$ cat src/rtl/jtkunio_pkg.sv
// Shared types for the kunio SDRAM arbiter: access owner encoding, FSM states
// and small one-hot helpers.
package jtkunio_pkg;

  typedef enum logic [2:0] {
    OWN_B0   = 3'd0,
    OWN_B1   = 3'd1,
    OWN_B2   = 3'd2,
    OWN_B3   = 3'd3,
    OWN_PROG = 3'd4
  } own_e;

  typedef enum logic [1:0] {
    ST_IDLE = 2'd0,
    ST_REQ  = 2'd1,
    ST_WAIT = 2'd2
  } st_e;

  // Owner to per-bank strobe mask; the download path has no bank bit.
  function automatic logic [3:0] own_onehot(input own_e own);
    logic [2:0] v;
    v = own;
    return (v == 3'd4) ? 4'b0000 : (4'b0001 << v[1:0]);
  endfunction

  // One-hot (at most one bit set) to bank index.
  function automatic logic [1:0] oh2idx(input logic [3:0] oh);
    logic [1:0] idx;
    idx = '0;
    for (int i = 0; i < 4; i++) begin
      if (oh[i]) idx = 2'(i);
    end
    return idx;
  endfunction

endpackage

$ cat src/rtl/jtkunio_rr4.sv
// 4-way round-robin picker: first requester at or after i_ptr (wrapping) wins.
module jtkunio_rr4 (
  input  logic [3:0] i_req,
  input  logic [1:0] i_ptr,
  output logic [3:0] o_grant,
  output logic       o_valid
);

  logic [1:0] w_idx;
  logic       w_found;

  // Scan the four positions starting at the pointer, keep the first hit.
  always_comb begin
    o_grant = '0;
    w_found = 1'b0;
    w_idx   = '0;
    for (int i = 0; i < 4; i++) begin
      w_idx = i_ptr + 2'(i);
      if (!w_found && i_req[w_idx]) begin
        o_grant[w_idx] = 1'b1;
        w_found        = 1'b1;
      end
    end
  end

  assign o_valid = |i_req;

endmodule

$ cat src/rtl/jtkunio_sdram_arb.sv
// SDRAM command port arbiter for the four ROM bank requesters and the
// download path. One access in flight; strobes are routed back to the owner.
module jtkunio_sdram_arb #(
  parameter int AW         = 22,
  parameter int PRIO0      = 1,
  parameter int STARVE_MAX = 4
) (
  input  logic          clk,
  input  logic          rst_n,
  input  logic [3:0]    ba_rd,
  input  logic [AW-1:0] ba0_addr,
  input  logic [AW-1:0] ba1_addr,
  input  logic [AW-1:0] ba2_addr,
  input  logic [AW-1:0] ba3_addr,
  output logic [3:0]    ba_ack,
  output logic [3:0]    ba_dst,
  output logic [3:0]    ba_dok,
  output logic [3:0]    ba_rdy,
  input  logic          downloading,
  input  logic          prog_we,
  input  logic          prog_rd,
  input  logic [AW-1:0] prog_addr,
  input  logic [1:0]    prog_ba,
  input  logic [15:0]   prog_data,
  input  logic [1:0]    prog_mask,
  output logic          prog_ack,
  output logic          prog_rdy,
  output logic          sdram_req,
  output logic          sdram_we,
  output logic [1:0]    sdram_ba,
  output logic [AW-1:0] sdram_addr,
  output logic [15:0]   sdram_din,
  output logic [1:0]    sdram_mask,
  input  logic          sdram_ack,
  input  logic          sdram_dst,
  input  logic          sdram_dok,
  input  logic          sdram_rdy
);
  import jtkunio_pkg::*;

  localparam int SW = (STARVE_MAX < 1) ? 1 : $clog2(STARVE_MAX + 1);

  st_e           r_state, w_state_nx;
  own_e          r_owner, w_own_nx;
  logic          r_we;
  logic [1:0]    r_ba;
  logic [AW-1:0] r_addr;
  logic [15:0]   r_din;
  logic [1:0]    r_mask;
  logic [1:0]    r_rr_ptr, w_rr_nx;
  logic [SW-1:0] r_starve, w_starve_nx;

  logic          w_load;
  logic          w_ld_we;
  logic [1:0]    w_ld_ba;
  logic [AW-1:0] w_ld_addr;
  logic [15:0]   w_ld_din;
  logic [1:0]    w_ld_mask;

  logic [3:0]    w_rr_grant;
  logic          w_rr_valid;
  logic          w_prio_win;
  logic [1:0]    w_bidx;
  logic [AW-1:0] w_bank_addr;
  logic [3:0]    w_own_oh;

  jtkunio_rr4 u_rr (
    .i_req   (ba_rd),
    .i_ptr   (r_rr_ptr),
    .o_grant (w_rr_grant),
    .o_valid (w_rr_valid)
  );

  // Bank 0 jumps the queue until it has won STARVE_MAX times in a row.
  assign w_prio_win = (PRIO0 != 0) && ba_rd[0] && (r_starve < SW'(STARVE_MAX));
  assign w_bidx     = w_prio_win ? 2'd0 : oh2idx(w_rr_grant);
  assign w_own_oh   = own_onehot(r_owner);

  // Address of the bank about to be granted.
  always_comb begin
    case (w_bidx)
      2'd0:    w_bank_addr = ba0_addr;
      2'd1:    w_bank_addr = ba1_addr;
      2'd2:    w_bank_addr = ba2_addr;
      default: w_bank_addr = ba3_addr;
    endcase
  end

  // FSM state register.
  always_ff @(posedge clk or negedge rst_n) begin
    if (!rst_n) r_state <= ST_IDLE;
    else        r_state <= w_state_nx;
  end

  // Arbitration, next state and owner-routed strobes.
  always_comb begin
    w_state_nx  = r_state;
    w_own_nx    = r_owner;
    w_rr_nx     = r_rr_ptr;
    w_starve_nx = r_starve;
    w_load      = 1'b0;
    w_ld_we     = 1'b0;
    w_ld_ba     = '0;
    w_ld_addr   = '0;
    w_ld_din    = '0;
    w_ld_mask   = '0;
    ba_ack      = '0;
    ba_dst      = '0;
    ba_dok      = '0;
    ba_rdy      = '0;
    prog_ack    = 1'b0;
    prog_rdy    = 1'b0;
    sdram_req   = 1'b0;
    case (r_state)
      ST_IDLE: begin
        if (downloading) begin
          // Banks stay pending while the ROM is being loaded.
          if (prog_we | prog_rd) begin
            w_load     = 1'b1;
            w_own_nx   = OWN_PROG;
            w_ld_we    = prog_we;
            w_ld_ba    = prog_ba;
            w_ld_addr  = prog_addr;
            w_ld_din   = prog_data;
            w_ld_mask  = prog_mask;
            w_state_nx = ST_REQ;
            if (!ba_rd[0]) w_starve_nx = '0;
          end
        end else if (w_rr_valid) begin
          w_load      = 1'b1;
          w_own_nx    = own_e'({1'b0, w_bidx});
          w_ld_ba     = w_bidx;
          w_ld_addr   = w_bank_addr;
          w_rr_nx     = w_bidx + 2'd1;
          w_starve_nx = w_prio_win ? r_starve + SW'(1) : '0;
          w_state_nx  = ST_REQ;
        end
      end
      ST_REQ: begin
        sdram_req = 1'b1;
        if (sdram_ack) begin
          ba_ack   = w_own_oh;
          prog_ack = (r_owner == OWN_PROG);
          if (sdram_rdy) begin
            ba_rdy     = w_own_oh;
            prog_rdy   = (r_owner == OWN_PROG);
            w_state_nx = ST_IDLE;
          end else begin
            w_state_nx = ST_WAIT;
          end
        end
      end
      ST_WAIT: begin
        ba_dst = w_own_oh & {4{sdram_dst}};
        ba_dok = w_own_oh & {4{sdram_dok}};
        if (sdram_rdy) begin
          ba_rdy     = w_own_oh;
          prog_rdy   = (r_owner == OWN_PROG);
          w_state_nx = ST_IDLE;
        end
      end
      default: w_state_nx = ST_IDLE;
    endcase
  end

  // Command latches and arbitration history, captured only at grant.
  always_ff @(posedge clk or negedge rst_n) begin
    if (!rst_n) begin
      r_owner  <= OWN_B0;
      r_we     <= 1'b0;
      r_ba     <= '0;
      r_addr   <= '0;
      r_din    <= '0;
      r_mask   <= '0;
      r_rr_ptr <= '0;
      r_starve <= '0;
    end else if (w_load) begin
      r_owner  <= w_own_nx;
      r_we     <= w_ld_we;
      r_ba     <= w_ld_ba;
      r_addr   <= w_ld_addr;
      r_din    <= w_ld_din;
      r_mask   <= w_ld_mask;
      r_rr_ptr <= w_rr_nx;
      r_starve <= w_starve_nx;
    end
  end

  assign sdram_we   = r_we;
  assign sdram_ba   = r_ba;
  assign sdram_addr = r_addr;
  assign sdram_din  = r_din;
  assign sdram_mask = r_mask;

endmodule
$ cat config.mk
export PLATFORM = asap7
export DESIGN_NAME = jtkunio_sdram_arb
export DESIGN_NICKNAME = d
export VERILOG_FILES = /design/src/rtl/jtkunio_pkg.sv /design/src/rtl/jtkunio_rr4.sv /design/src/rtl/jtkunio_sdram_arb.sv
export SDC_FILE = /design/constraint.sdc
export NUM_CORES = 1
export LEC_CHECK = 0
export ABC_AREA = 1
export BUFFER_PORTS_ARGS = -buffer_cell BUFx4_ASAP7_75t_R
export CAP_MARGIN = 15
export CORE_ASPECT_RATIO = 1.75
export CORE_MARGIN = 1.2
export CORE_UTILIZATION = 45
export CORNER = BC
export CTS_CLUSTER_DIAMETER = 25
export CTS_CLUSTER_SIZE = 10
export DETAILED_ROUTE_END_ITERATION = 10
export MAX_ROUTING_LAYER = M5
export PLACE_DENSITY = 0.8
export REMOVE_ABC_BUFFERS = 1
export SLEW_MARGIN = 20
export SYNTH_ARGS = -nofsm -noshare
export SYNTH_HDL_FRONTEND = slang
export SYNTH_SLANG_ARGS = --single-unit
$ cat constraint.sdc
# times in ps, capacitances in fF
create_clock -name clk -period 265 [get_ports clk]
set_input_delay 53 -clock clk [delete_from_list [all_inputs] [get_ports clk]]
set_output_delay 53 -clock clk [all_outputs]
set_load 2 [all_outputs]
## After elaboration in Yosys (flattened, before gate mapping)

Cells that the tools add are included.

| word-level totals | value |
|---|---|
| output and inout port bits | 62 |
| register bits | 53 |
| word-level logic and storage cells | 139 |
| input bits | 143 |

| cells by class | value |
|---|---|
| bitwise logic cells | 7 |
| equal/unequal tests | 11 |
| add/subtract/negate cells | 5 |
| shifts and indexed selects | 1 |
| reduce and logical (&&, ||, !) cells | 19 |
| multiplexer cells | 78 |
| magnitude comparators | 9 |

Operators by type and width:

| operator | number |
|---|---|
| $mux W22 | 4 |
| $pmux W22 S3 | 1 |
| $mux W16 | 3 |
| $mux W4 | 11 |
| $mux W2 | 16 |
| $mux W1 | 24 |
| $mux W3 | 8 |
| $lt A2 B3 Y1 const B | 4 |
| $or A4 B4 Y4 | 3 |
| $reduce_and A4 Y1 | 3 |
| $and A4 B4 Y4 | 2 |
| $bmux W1 S2 | 4 |
| $demux W1 S2 | 4 |
| $ge A2 B1 Y1 const B | 4 |
| $logic_and A1 B1 Y1 | 8 |
| $pmux W4 S2 | 1 |
| $ne A2 B2 Y1 const B | 3 |
| $pmux W2 S3 | 1 |
| $reduce_and A5 Y1 | 1 |
| $add A2 B1 Y2 const B | 2 |
| $add A2 B2 Y2 const B | 2 |
| $eq A2 B1 Y1 const B | 2 |
| $eq A2 B2 Y1 const B | 2 |
| $logic_not A2 Y1 | 2 |
| other kinds (13) | 15 |

## Logic depth before layout (Yosys ltp)

Gate-level depths: netlist (run 1).

| depth | value |
|---|---|
| word-level depth | 21 |
| gate-level depth with buffers | 17 |
| depth with buffers taken out | 14 |

## Hierarchy

A second synthesis (run 1) with hierarchy kept.

| unflattened totals | value |
|---|---|
| cells, all modules | 515 |
| area, all modules | 63.744 um^2 |

Modules (own cells, without submodules):

| module | sequential area each (um^2) | times used | cells an instance | area each (um^2) |
|---|---|---|---|---|
| jtkunio_sdram_arb | 20.091 | 1 | 438 | 55.112 |
| jtkunio_rr4 | 0.000 | 1 | 77 | 8.631 |

## Worst setup path after synthesis (run 1)

No wires, ideal clock.

| timing | value |
|---|---|
| path type | flip-flop to flip-flop |
| start point | reg r_rr_ptr[0] |
| end point | reg r_addr[12], in the netlist sdram_addr[12] |
| library setup time | 15.1 ps |
| cell stages (with the launch flop) | 16 |
| slack | -8.7 ps |
| period minus slack after synthesis | 273.7 ps |
| data required time | 249.9 ps |
| arrival | 258.6 ps |
| path buffers | 4 |
| cells stage by stage | DFFASRHQNx1 > BUFx6f > BUFx12f > NOR2x1 > OAI21x1 > NAND2x2 > NOR2x2 > NAND3x2 > NAND3x2 > OAI21x1 > BUFx6f > NOR2x2 > BUFx6f > AOI21x1 > OAI21x1 > NAND2x2 |

| on the way | value |
|---|---|
| cells in the longest elaborated chain, start to end | 21 |
| elaborated cells between the ends (all ways) | 58 |
| those cells by class | add/sub: 3; order compare: 8; eq/ne: 2; mux: 31; bitwise: 3; reduce/logical: 11 |

Ends and longest elaborated chain:

| item | line | text |
|---|---|---|
| start, declared | jtkunio_sdram_arb.sv:50 | `logic [1:0] r_rr_ptr, w_rr_nx;` |
| start signal, assigned | jtkunio_sdram_arb.sv:184 | `r_rr_ptr <= w_rr_nx;` |
| parallel branches: the longest is 11 deep, another holds $lt A2 B3 Y1 | - |  |
| $mux W4 (*) | jtkunio_rr4.sv:19 | `if (!w_found && i_req[w_idx]) begin` |
| $mux W1 | jtkunio_pkg.sv:31 | `if (oh[i]) idx = 2'(i);` |
| $mux W2 | jtkunio_pkg.sv:31 |  |
| $mux W2 (*) | jtkunio_pkg.sv:31 |  |
| $mux W2 (*) | jtkunio_sdram_arb.sv:76 | `assign w_bidx = w_prio_win ? 2'd0 : oh2idx(w_rr_grant);` |
| $eq A2 B2 Y1, or another cell as far along | jtkunio_sdram_arb.sv:81 | `case (w_bidx)` |
| $pmux W22 S3 (*) | jtkunio_sdram_arb.sv:81 |  |
| $mux W22 (*) | jtkunio_sdram_arb.sv:129 | `end else if (w_rr_valid) begin` |
| $mux W22 (*) | jtkunio_sdram_arb.sv:116 | `if (downloading) begin` |
| $mux W22 (*) | jtkunio_sdram_arb.sv:114 | `case (r_state)` |
| end signal, assigned | jtkunio_sdram_arb.sv:181 | `r_addr <= w_ld_addr;` |
| end, declared | jtkunio_sdram_arb.sv:47 | `logic [AW-1:0] r_addr;` |

Mark *: on every way between the ends. The select of a mux whose other input is x is not followed.
A chain may end at the register's enable or synchronous reset.

## Worst setup path in the final report (run 1)

| timing | value |
|---|---|
| start point | reg r_rr_ptr[0] |
| end point | reg r_addr[13], in the netlist sdram_addr[13] |

Same word-level chain as after synthesis.

==> impl_metrics.sql, run 1 <==
INSERT INTO impl_metrics (metric_group, metric, value, unit) VALUES
('min_path', 'hold_path_class', 'input pin to asynchronous set/reset pin', ''),
('synthesis', 'yosys_warnings', '1', ''),
('die', 'io_pins', '205', ''),
('synthesis', 'synth_largest_area_cell', 'DFFASRHQNx1_ASAP7_75t_R', ''),
('route', 'dr_total_vias', '5452', ''),
('timing', 'remaining_max_slew_budget_at_the_tightest_pin', '0.671', ''),
('outcome', 'outcome', 'complete, but fails checks', ''),
('synthesis', 'synth-async-reset-ratio', '1.00', ''),
('cts', 'clock_sink_count', '53', ''),
('timing', 'count_of_pins_over_their_slew_limit', '0', ''),
('timing', 'period_share', '1.09', ''),
('worst_setup_path', 'critPathRequiredTime', '297', 'ps'),
('worst_setup_path', 'criticalPathCategory', 'flop to flop', ''),
('power', 'power_leakage', '0.0513', 'uW'),
('synthesis', 'synthesis.area', '61.7', 'um2'),
('die', 'die_height', '17.9', 'um'),
('grt', 'sum_of_overflow_across_all_layers_after_global_routing', '0', ''),
('timing', 'max_clock_freq', '3470', 'MHz'),
('worst_setup_path', 'critical_path_arrival', '321', 'ps'),
('synthesis', 'yosysMostFrequentCell', 'INVx1_ASAP7_75t_R', ''),
('timing', 'min_setup_slack_post_route', '-23.3', 'ps'),
('synthesis', 'ys_ff_latch', '53', ''),
('synthesis', 'synthFlopType', 'DFFASRHQNx1_ASAP7_75t_R', ''),
('synthesis', 'yosys-top-cells-count', 'INVx1_ASAP7_75t_R (84), DFFASRHQNx1_ASAP7_75t_R (53), OAI21x1_ASAP7_75t_R (46)', ''),
('timing', 'timing_hold_violations_final', '0', ''),
('route', 'postRouteWirelength', '1810', 'um'),
('cts', 'numCtsBuffers', '5', ''),
('timing', 'worst_pin_slew', '105', 'ps'),
('route', 'final_antenna_net_count', '0', ''),
('timing', 'timing.setup.tns', '-482', 'ps'),
('job', 'max-cap-violations', '0', ''),
('placed_design', 'preCtsSetupSlack', '-22.3', 'ps'),
('cts', 'ctsLongestPathBuffers', '2', ''),
('power', 'irDropWorstVdd', '7900', 'uV'),
('worst_setup_path', 'ff2ff_setup_slack', '-23', 'ps'),
('die', 'placeableCoreArea', '133', 'um2'),
('synthesis', 'synth_top_area_frac', '0.325', ''),
('die', 'fp.dieW', '11.3', 'um'),
('worst_setup_path', 'maximum_net_fanout_on_the_critical_path', '14', ''),
('route', 'avgViaCountPerCell', '6.27', ''),
('synthesis', 'yosysSeqAreaShare', '0.325', ''),
('power', 'p_per_area', '29900', 'mW/mm2'),
('grt', 'via_count_of_the_first_global_routing_pass', '5617', ''),
('layout', 'diodes', '0', ''),
('route', 'first_iter_violations', '101', ''),
('placed_design', 'hpwl', '1490', 'um'),
('cts', 'root_buffer', 'BUFx4_ASAP7_75t_R', ''),
('cts', 'cts_tree', 'done', ''),
('die', 'rows', '56', ''),
('die', 'floorplan.initialDensity', '0.464', ''),
('cts', 'clk-insertion-delay-late', '45', 'ps'),
('grt', 'grt_pass1_wl', '2800', 'um'),
('route', 'wl_per_cell', '2.08', 'um'),
('synthesis', 'syn-mean-instance-area', '0.128', 'um2'),
('worst_setup_path', 'timing.critical_path.to_type', 'flop', ''),
('outcome', 'violated_checks', 'setup timing', ''),
('cts', 'cts.clk_slew.worst_paths', '25', 'ps'),
('placed_design', 'gp_congestion', '0.646', ''),
('grt', 'maximum_number_of_pins_on_one_net_before_global_route_repair', '54', ''),
('timing', 'setup_repair_after_global_routing_missed_its_margin', 'true', ''),
('synthesis', 'syn-instance-count', '483', ''),
('synthesis', 'synth_area_leaders', 'DFFASRHQNx1_ASAP7_75t_R (33%), OAI21x1_ASAP7_75t_R (8.7%), AND3x1_ASAP7_75t_R (6.1%)', ''),
('timing', 'skew', '2.32', 'ps'),
('layout', 'drive_gt1_frac', '0.404', ''),
('layout', 'area.growth.synth_to_final', '47.1', '%'),
('grt', 'total_routing_resource_utilization_after_global_routing', '0.142', ''),
('timing', 'min_cycle_time_layout', '288', 'ps'),
('die', 'design.die.area', '201', 'um2'),
('cts', 'clock_tree.htree_level_count', '2', ''),
('placed_design', 'numPortBuffers', '204', ''),
('route', 'drc', '0', ''),
('layout', 'num-nets-final', '900', ''),
('route', 'drt_pre_antenna_iters', '4', ''),
('timing', 'finalSetupViolCount', '26', ''),
('synthesis', 'yosys.cell_types.count', '32', ''),
('worst_setup_path', 'worstSetupStartpointType', 'flop', '');
[sequential cells by signal (all words and copies together), names as in the netlist]
| register | flops |
|---|---|
| r_owner | 3 |
| sdram_din | 16 |
| sdram_addr | 22 |
| sdram_mask | 2 |
| r_rr_ptr | 2 |
| sdram_we | 1 |
| r_starve | 3 |
| r_state | 2 |
| sdram_ba | 2 |
[per-stage QoR]
step,std cells,cell area (um2),utilization,hold WS (ps),power [uW]
3_5_place_dp,853,88.4,0.664,45.7,2480
6_report,870,90.8,0.682,18.6,2720
5_1_grt,870,90.8,0.682,19.6,2820
2_1_floorplan,503,60.7,-,36.1,1930
3_3_place_gp,853,88.4,0.664,45.3,2450
4_1_cts,867,90.3,0.678,21.9,2690
[critical path, cell delays in order, from the launching register on]
cell and delay, ps:
DFFASRHQNx1_ASAP7_75t_R 45, BUFx6f_ASAP7_75t_R 18, XNOR2x2_ASAP7_75t_R 28, BUFx3_ASAP7_75t_R 14, OAI21x1_ASAP7_75t_R 6, NAND2x1_ASAP7_75t_R 9, NOR2x1_ASAP7_75t_R 16, AOI21x1_ASAP7_75t_R 16
NAND2x1_ASAP7_75t_R 15, NOR2x1_ASAP7_75t_R 13, AOI21x1_ASAP7_75t_R 18, BUFx3_ASAP7_75t_R 27, AND3x1_ASAP7_75t_R 25, OAI21x1_ASAP7_75t_R 8, NAND2x1_ASAP7_75t_R 9
[final timing paths]
path / from / to / depth (start not counted)
hold / removal: rst_n / sdram_din[7] / 1
max in group asynchronous: rst_n / sdram_addr[3] / 1
setup reg to reg: r_rr_ptr[0] / sdram_addr[13] / 14
setup / recovery: r_rr_ptr[0] / sdram_addr[13] / 14
min in group clk: prog_addr[17] / sdram_addr[17] / 3
hold reg to reg: sdram_we / sdram_we / 2
[metal layers]
metal / up-vias / track usage / wire length (um)
M1: 2105 / - / -
M7: - / - / 0
M6: 0 / - / 0
M4: 127 / 0.0292 / 171
M3: 396 / 0.238 / 943
M5: 0 / 0.0605 / 169
M2: 2824 / 0.199 / 528
[kinds of logic (layout without fill, tap and decap cells)]
family | Yosys count | after routing | synth area share
AOI/OAI and AO/OA | 146 | 146 | 0.275
xor gates and xnor gates | 3 | 3 | 0.00779
DFF | 53 | 53 | 0.325
and+or+nand+nor | 162 | 162 | 0.275
other | 1 | 53 | 0.000709
buffers and inverters | 118 | 341 | 0.116
[layout by cell type (no fill, tap or decap), types with 2 or more instances in the layout]
cell,count
AND2x2_ASAP7_75t_R,14
AND3x1_ASAP7_75t_R,42
AND4x1_ASAP7_75t_R,2
AO21x1_ASAP7_75t_R,22
AO32x1_ASAP7_75t_R,21
AOI21x1_ASAP7_75t_R,27
AOI22x1_ASAP7_75t_R,23
BUFx3_ASAP7_75t_R,25
BUFx4_ASAP7_75t_R,209
BUFx6f_ASAP7_75t_R,14
DFFASRHQNx1_ASAP7_75t_R,53
INVx1_ASAP7_75t_R,83
INVx2_ASAP7_75t_R,2
NAND2x1_ASAP7_75t_R,33
NAND2x2_ASAP7_75t_R,9
NAND3x1_ASAP7_75t_R,19
NAND3x2_ASAP7_75t_R,3
NOR2x1_ASAP7_75t_R,25
NOR2x2_ASAP7_75t_R,5
OA21x2_ASAP7_75t_R,6
OAI21x1_ASAP7_75t_R,46
OR2x2_ASAP7_75t_R,6
TIEHIx1_ASAP7_75t_R,53
XNOR2x2_ASAP7_75t_R,2
[power by group]
| group | switching [uW] | internal, uW | total [uW] | leakage (uW) |
|---|---|---|---|---|
| sequential | 58.7 | 483 | 541 | 0.00592 |
| combinational | 1110 | 897 | 2010 | 0.0448 |
| clock | 113 | 55.5 | 168 | 0.000621 |
| total | 1280 | 1440 | 2720 | 0.0513 |
[repair_timing]
| item | CTS | global route |
|---|---|---|
| resized for setup | 7 | 4 |
| gates cloned | 2 | 1 |
| pin swaps | 4 | 2 |
| hold buffers | 0 | 0 |
| setup buffers | 4 | 2 |
| setup endpoints to repair | 29 | 30 |
[cell type report]
class,count,area [um2]
clock buffer,5,0.510
sequential,53,20.1
tap,112,3.27
inverter,86,3.82
tie,53,2.32
clock inverter,3,0.510
multi-input combinational,311,34.6
fill,740,42.3
timing repair buffer,247,25.7
Note: power is estimated with default switching activity, not from simulation.
==> run 2, diff against run 1 <==
- CORE_UTILIZATION: 45 -> 46
- PLACE_DENSITY: 0.8 -> 0.81
- SYNTH_HIERARCHICAL: not set -> 1
- SYNTH_MINIMUM_KEEP_SIZE: not set -> 0
==> run 2 against run 1 <==
The run still ends with setup timing unresolved. Via count grew 2.3%. Global-route usage did not move. Clock skew rose by 0.73 ps. Power down 3.4%. Highest routed layer unchanged. Largest power group unchanged. Routed wire length down 1.6%.
==> impl_metrics.sql, run 2 <==
INSERT INTO impl_metrics (metric_group, metric, value, unit) VALUES
('cts', 'clock_sink_count', '53', ''),
('layout', 'layout.cells.most_common_list', 'BUFx4_ASAP7_75t_R (209), INVx1_ASAP7_75t_R (109)', ''),
('grt', 'maximum_number_of_pins_on_one_net_before_global_route_repair', '54', ''),
('layout', 'area.growth.synth_to_final', '50.0', '%'),
('placed_design', 'numPortBuffers', '204', ''),
('cts', 'clock_tree.htree_level_count', '2', ''),
('worst_setup_path', 'crit_slowest_cell', 'DFFASRHQNx1_ASAP7_75t_R', ''),
('timing', 'min_setup_slack_post_route', '-30.4', 'ps'),
('die', 'floorplan.initialDensity', '0.474', ''),
('power', 'p_per_area', '27700', 'mW/mm2'),
('cts', 'numCtsBuffers', '5', ''),
('power', 'post-layout-total-power', '2620', 'uW'),
('timing', 'max_clock_freq', '3380', 'MHz'),
('grt', 'grt_pass1_wl', '2820', 'um'),
('worst_setup_path', 'critical_path.max_stage_delay', '46', 'ps'),
('cts', 'clk-insertion-delay-late', '44', 'ps'),
('die', 'placeableCoreArea', '133', 'um2'),
('timing', 'period_share', '1.11', ''),
('timing', 'timing.setup.tns', '-659', 'ps'),
('synthesis', 'syn-instance-count', '510', ''),
('grt', 'sum_of_overflow_across_all_layers_after_global_routing', '0', ''),
('worst_setup_path', 'criticalPathCategory', 'flop to flop', ''),
('grt', 'total_routing_resource_utilization_after_global_routing', '0.142', ''),
('power', 'power_leakage', '0.0538', 'uW'),
('route', 'first_iter_violations', '104', ''),
('worst_setup_path', 'r2r_cells', '16', ''),
('layout', 'number_of_flip_flops_under_the_largest_register_name', '22', ''),
('layout', 'num-nets-final', '950', ''),
('timing', 'min_cycle_time_layout', '295', 'ps'),
('worst_setup_path', 'cp_top_family', 'simple AND/OR/NAND/NOR gates', ''),
('outcome', 'violated_checks', 'setup timing', ''),
('worst_setup_path', 'critical_path_arrival', '328', 'ps'),
('placed_design', 'placedCellCount', '898', ''),
('route', 'dr_wl_m3', '914', 'um'),
('synthesis', 'syn-mean-instance-area', '0.124', 'um2'),
('timing', 'holdWs', '16.9', 'ps'),
('cts', 'cts.clk_slew.worst_paths', '24', 'ps'),
('cts', 'root_buffer', 'BUFx4_ASAP7_75t_R', ''),
('layout', 'fin_cells', '920', ''),
('placed_design', 'preCtsSetupSlack', '-29.5', 'ps'),
('die', 'rows', '56', ''),
('worst_setup_path', 'maximum_net_fanout_on_the_critical_path', '13', ''),
('timing', 'skew', '3.05', 'ps'),
('timing', 'remaining_max_slew_budget_at_the_tightest_pin', '0.651', ''),
('layout', 'fillCellCount', '698', ''),
('route', 'postRouteWirelength', '1780', 'um'),
('die', 'fp.dieW', '11.3', 'um'),
('route', 'avgViaCountPerCell', '6.06', ''),
('die', 'io_pins', '205', ''),
('placed_design', 'gp_congestion', '0.676', ''),
('worst_setup_path', 'worstPathCellList', 'INVx1 > BUFx6f > BUFx6f > XOR2x1 > OAI21x1 > NAND2x2 > NOR2x2 > NAND3x1 > NAND3x1 > BUFx3 > AOI211x1 > BUFx6f > NAND2x1 > OAI21x1 > OAI21x1 > NAND2x1', ''),
('worst_setup_path', 'critPathRequiredTime', '298', 'ps'),
('timing', 'timing_hold_violations_final', '0', ''),
('timing', 'setup_repair_after_global_routing_missed_its_margin', 'true', ''),
('layout', 'diodes', '0', ''),
('cts', 'ctsLongestPathBuffers', '2', ''),
('cts', 'cts_tree', 'done', ''),
('grt', 'via_count_of_the_first_global_routing_pass', '5688', ''),
('layout', 'reg_area', '20.1', 'um2'),
('die', 'die_height', '17.9', 'um'),
('route', 'wl_per_cell', '1.94', 'um'),
('job', 'max-cap-violations', '0', ''),
('route', 'dr_wl_m4', '129', 'um'),
('power', 'irDropWorstVdd', '7670', 'uV'),
('route', 'drt_pre_antenna_iters', '3', ''),
('synthesis', 'synthesis.area', '63.1', 'um2'),
('worst_setup_path', 'timing.critical_path.to_type', 'flop', ''),
('timing', 'count_of_pins_over_their_slew_limit', '0', ''),
('layout', 'drive_gt1_frac', '0.399', ''),
('outcome', 'outcome', 'complete, but fails checks', ''),
('worst_setup_path', 'worstSetupStartpointType', 'flop', ''),
('worst_setup_path', 'critical_path_depth', '16', ''),
('die', 'design.die.area', '201', 'um2'),
('route', 'final_antenna_net_count', '0', ''),
('timing', 'worst_pin_slew', '112', 'ps'),
('route', 'wl_m2', '526', 'um'),
('min_path', 'hold_path_class', 'input pin to asynchronous set/reset pin', ''),
('route', 'dr_total_vias', '5575', ''),
('worst_setup_path', 'worstPathBufferInverterCount', '5', ''),
('placed_design', 'hpwl', '1500', 'um'),
('synthesis', 'yosys_warnings', '33', ''),
('route', 'drc', '0', ''),
('layout', 'commonest_non_fill_non_tap_cell_in_the_layout', 'BUFx4_ASAP7_75t_R', ''),
('timing', 'finalSetupViolCount', '27', ''),
('layout', 'multi_input_area', '35.8', 'um2');
[run 2: what timing repair did]
action	CTS	global route
hold buffers	0	0
endpoints found under the setup margin	26	29
pin swaps	11	4
setup buffers	7	4
hold endpoints to repair	0	0
gates cloned	2	1
resized for setup	13	9
[run 2: cell type report]
class                      instances  share of cell area
clock buffer                       6             0.00617
clock inverter                     2             0.00185
inverter                         118              0.0566
multi-input combinational        312               0.378
sequential                        53               0.212
tap                              112              0.0345
tie                               53              0.0245
timing repair buffer             264               0.286
[run 2: worst paths after layout]
| kind | from | end | slack [ps] |
|---|---|---|---|
| setup / recovery | r_rr_ptr[1] | sdram_addr[17] | -30 |
| hold / removal | rst_n | sdram_din[8] | 17 |
| setup reg to reg | r_rr_ptr[1] | sdram_addr[17] | -30 |
| hold reg to reg | sdram_mask[0] | sdram_mask[0] | 47 |
| max in group asynchronous | rst_n | r_state[0] | 213 |
| min in group clk | prog_addr[18] | sdram_addr[18] | 23 |
[run 2: metrics by stage]
stage / area, um2 / util
after global placement: 91.6 / 0.688
after CTS: 93.8 / 0.705
after floorplan: 62.8 / -
final: 94.6 / 0.711
after global routing: 94.6 / 0.711
after detailed placement: 91.6 / 0.688
[run 2: metal layers]
metal	track usage	up-vias	share of wire
M1	-	2171	-
M2	0.204	2905	0.30
M5	0.0765	0	0.12
M4	0.0184	150	0.072
M3	0.230	349	0.51
M7	-	-	0
M6	-	0	0
[run 2: power by group]
group | switching [uW] | total [uW] | leakage [uW] | internal, uW
clock | 101 | 157 | 0.000554 | 55.8
combinational | 1050 | 1920 | 0.0473 | 866
sequential | 61.3 | 546 | 0.00594 | 485
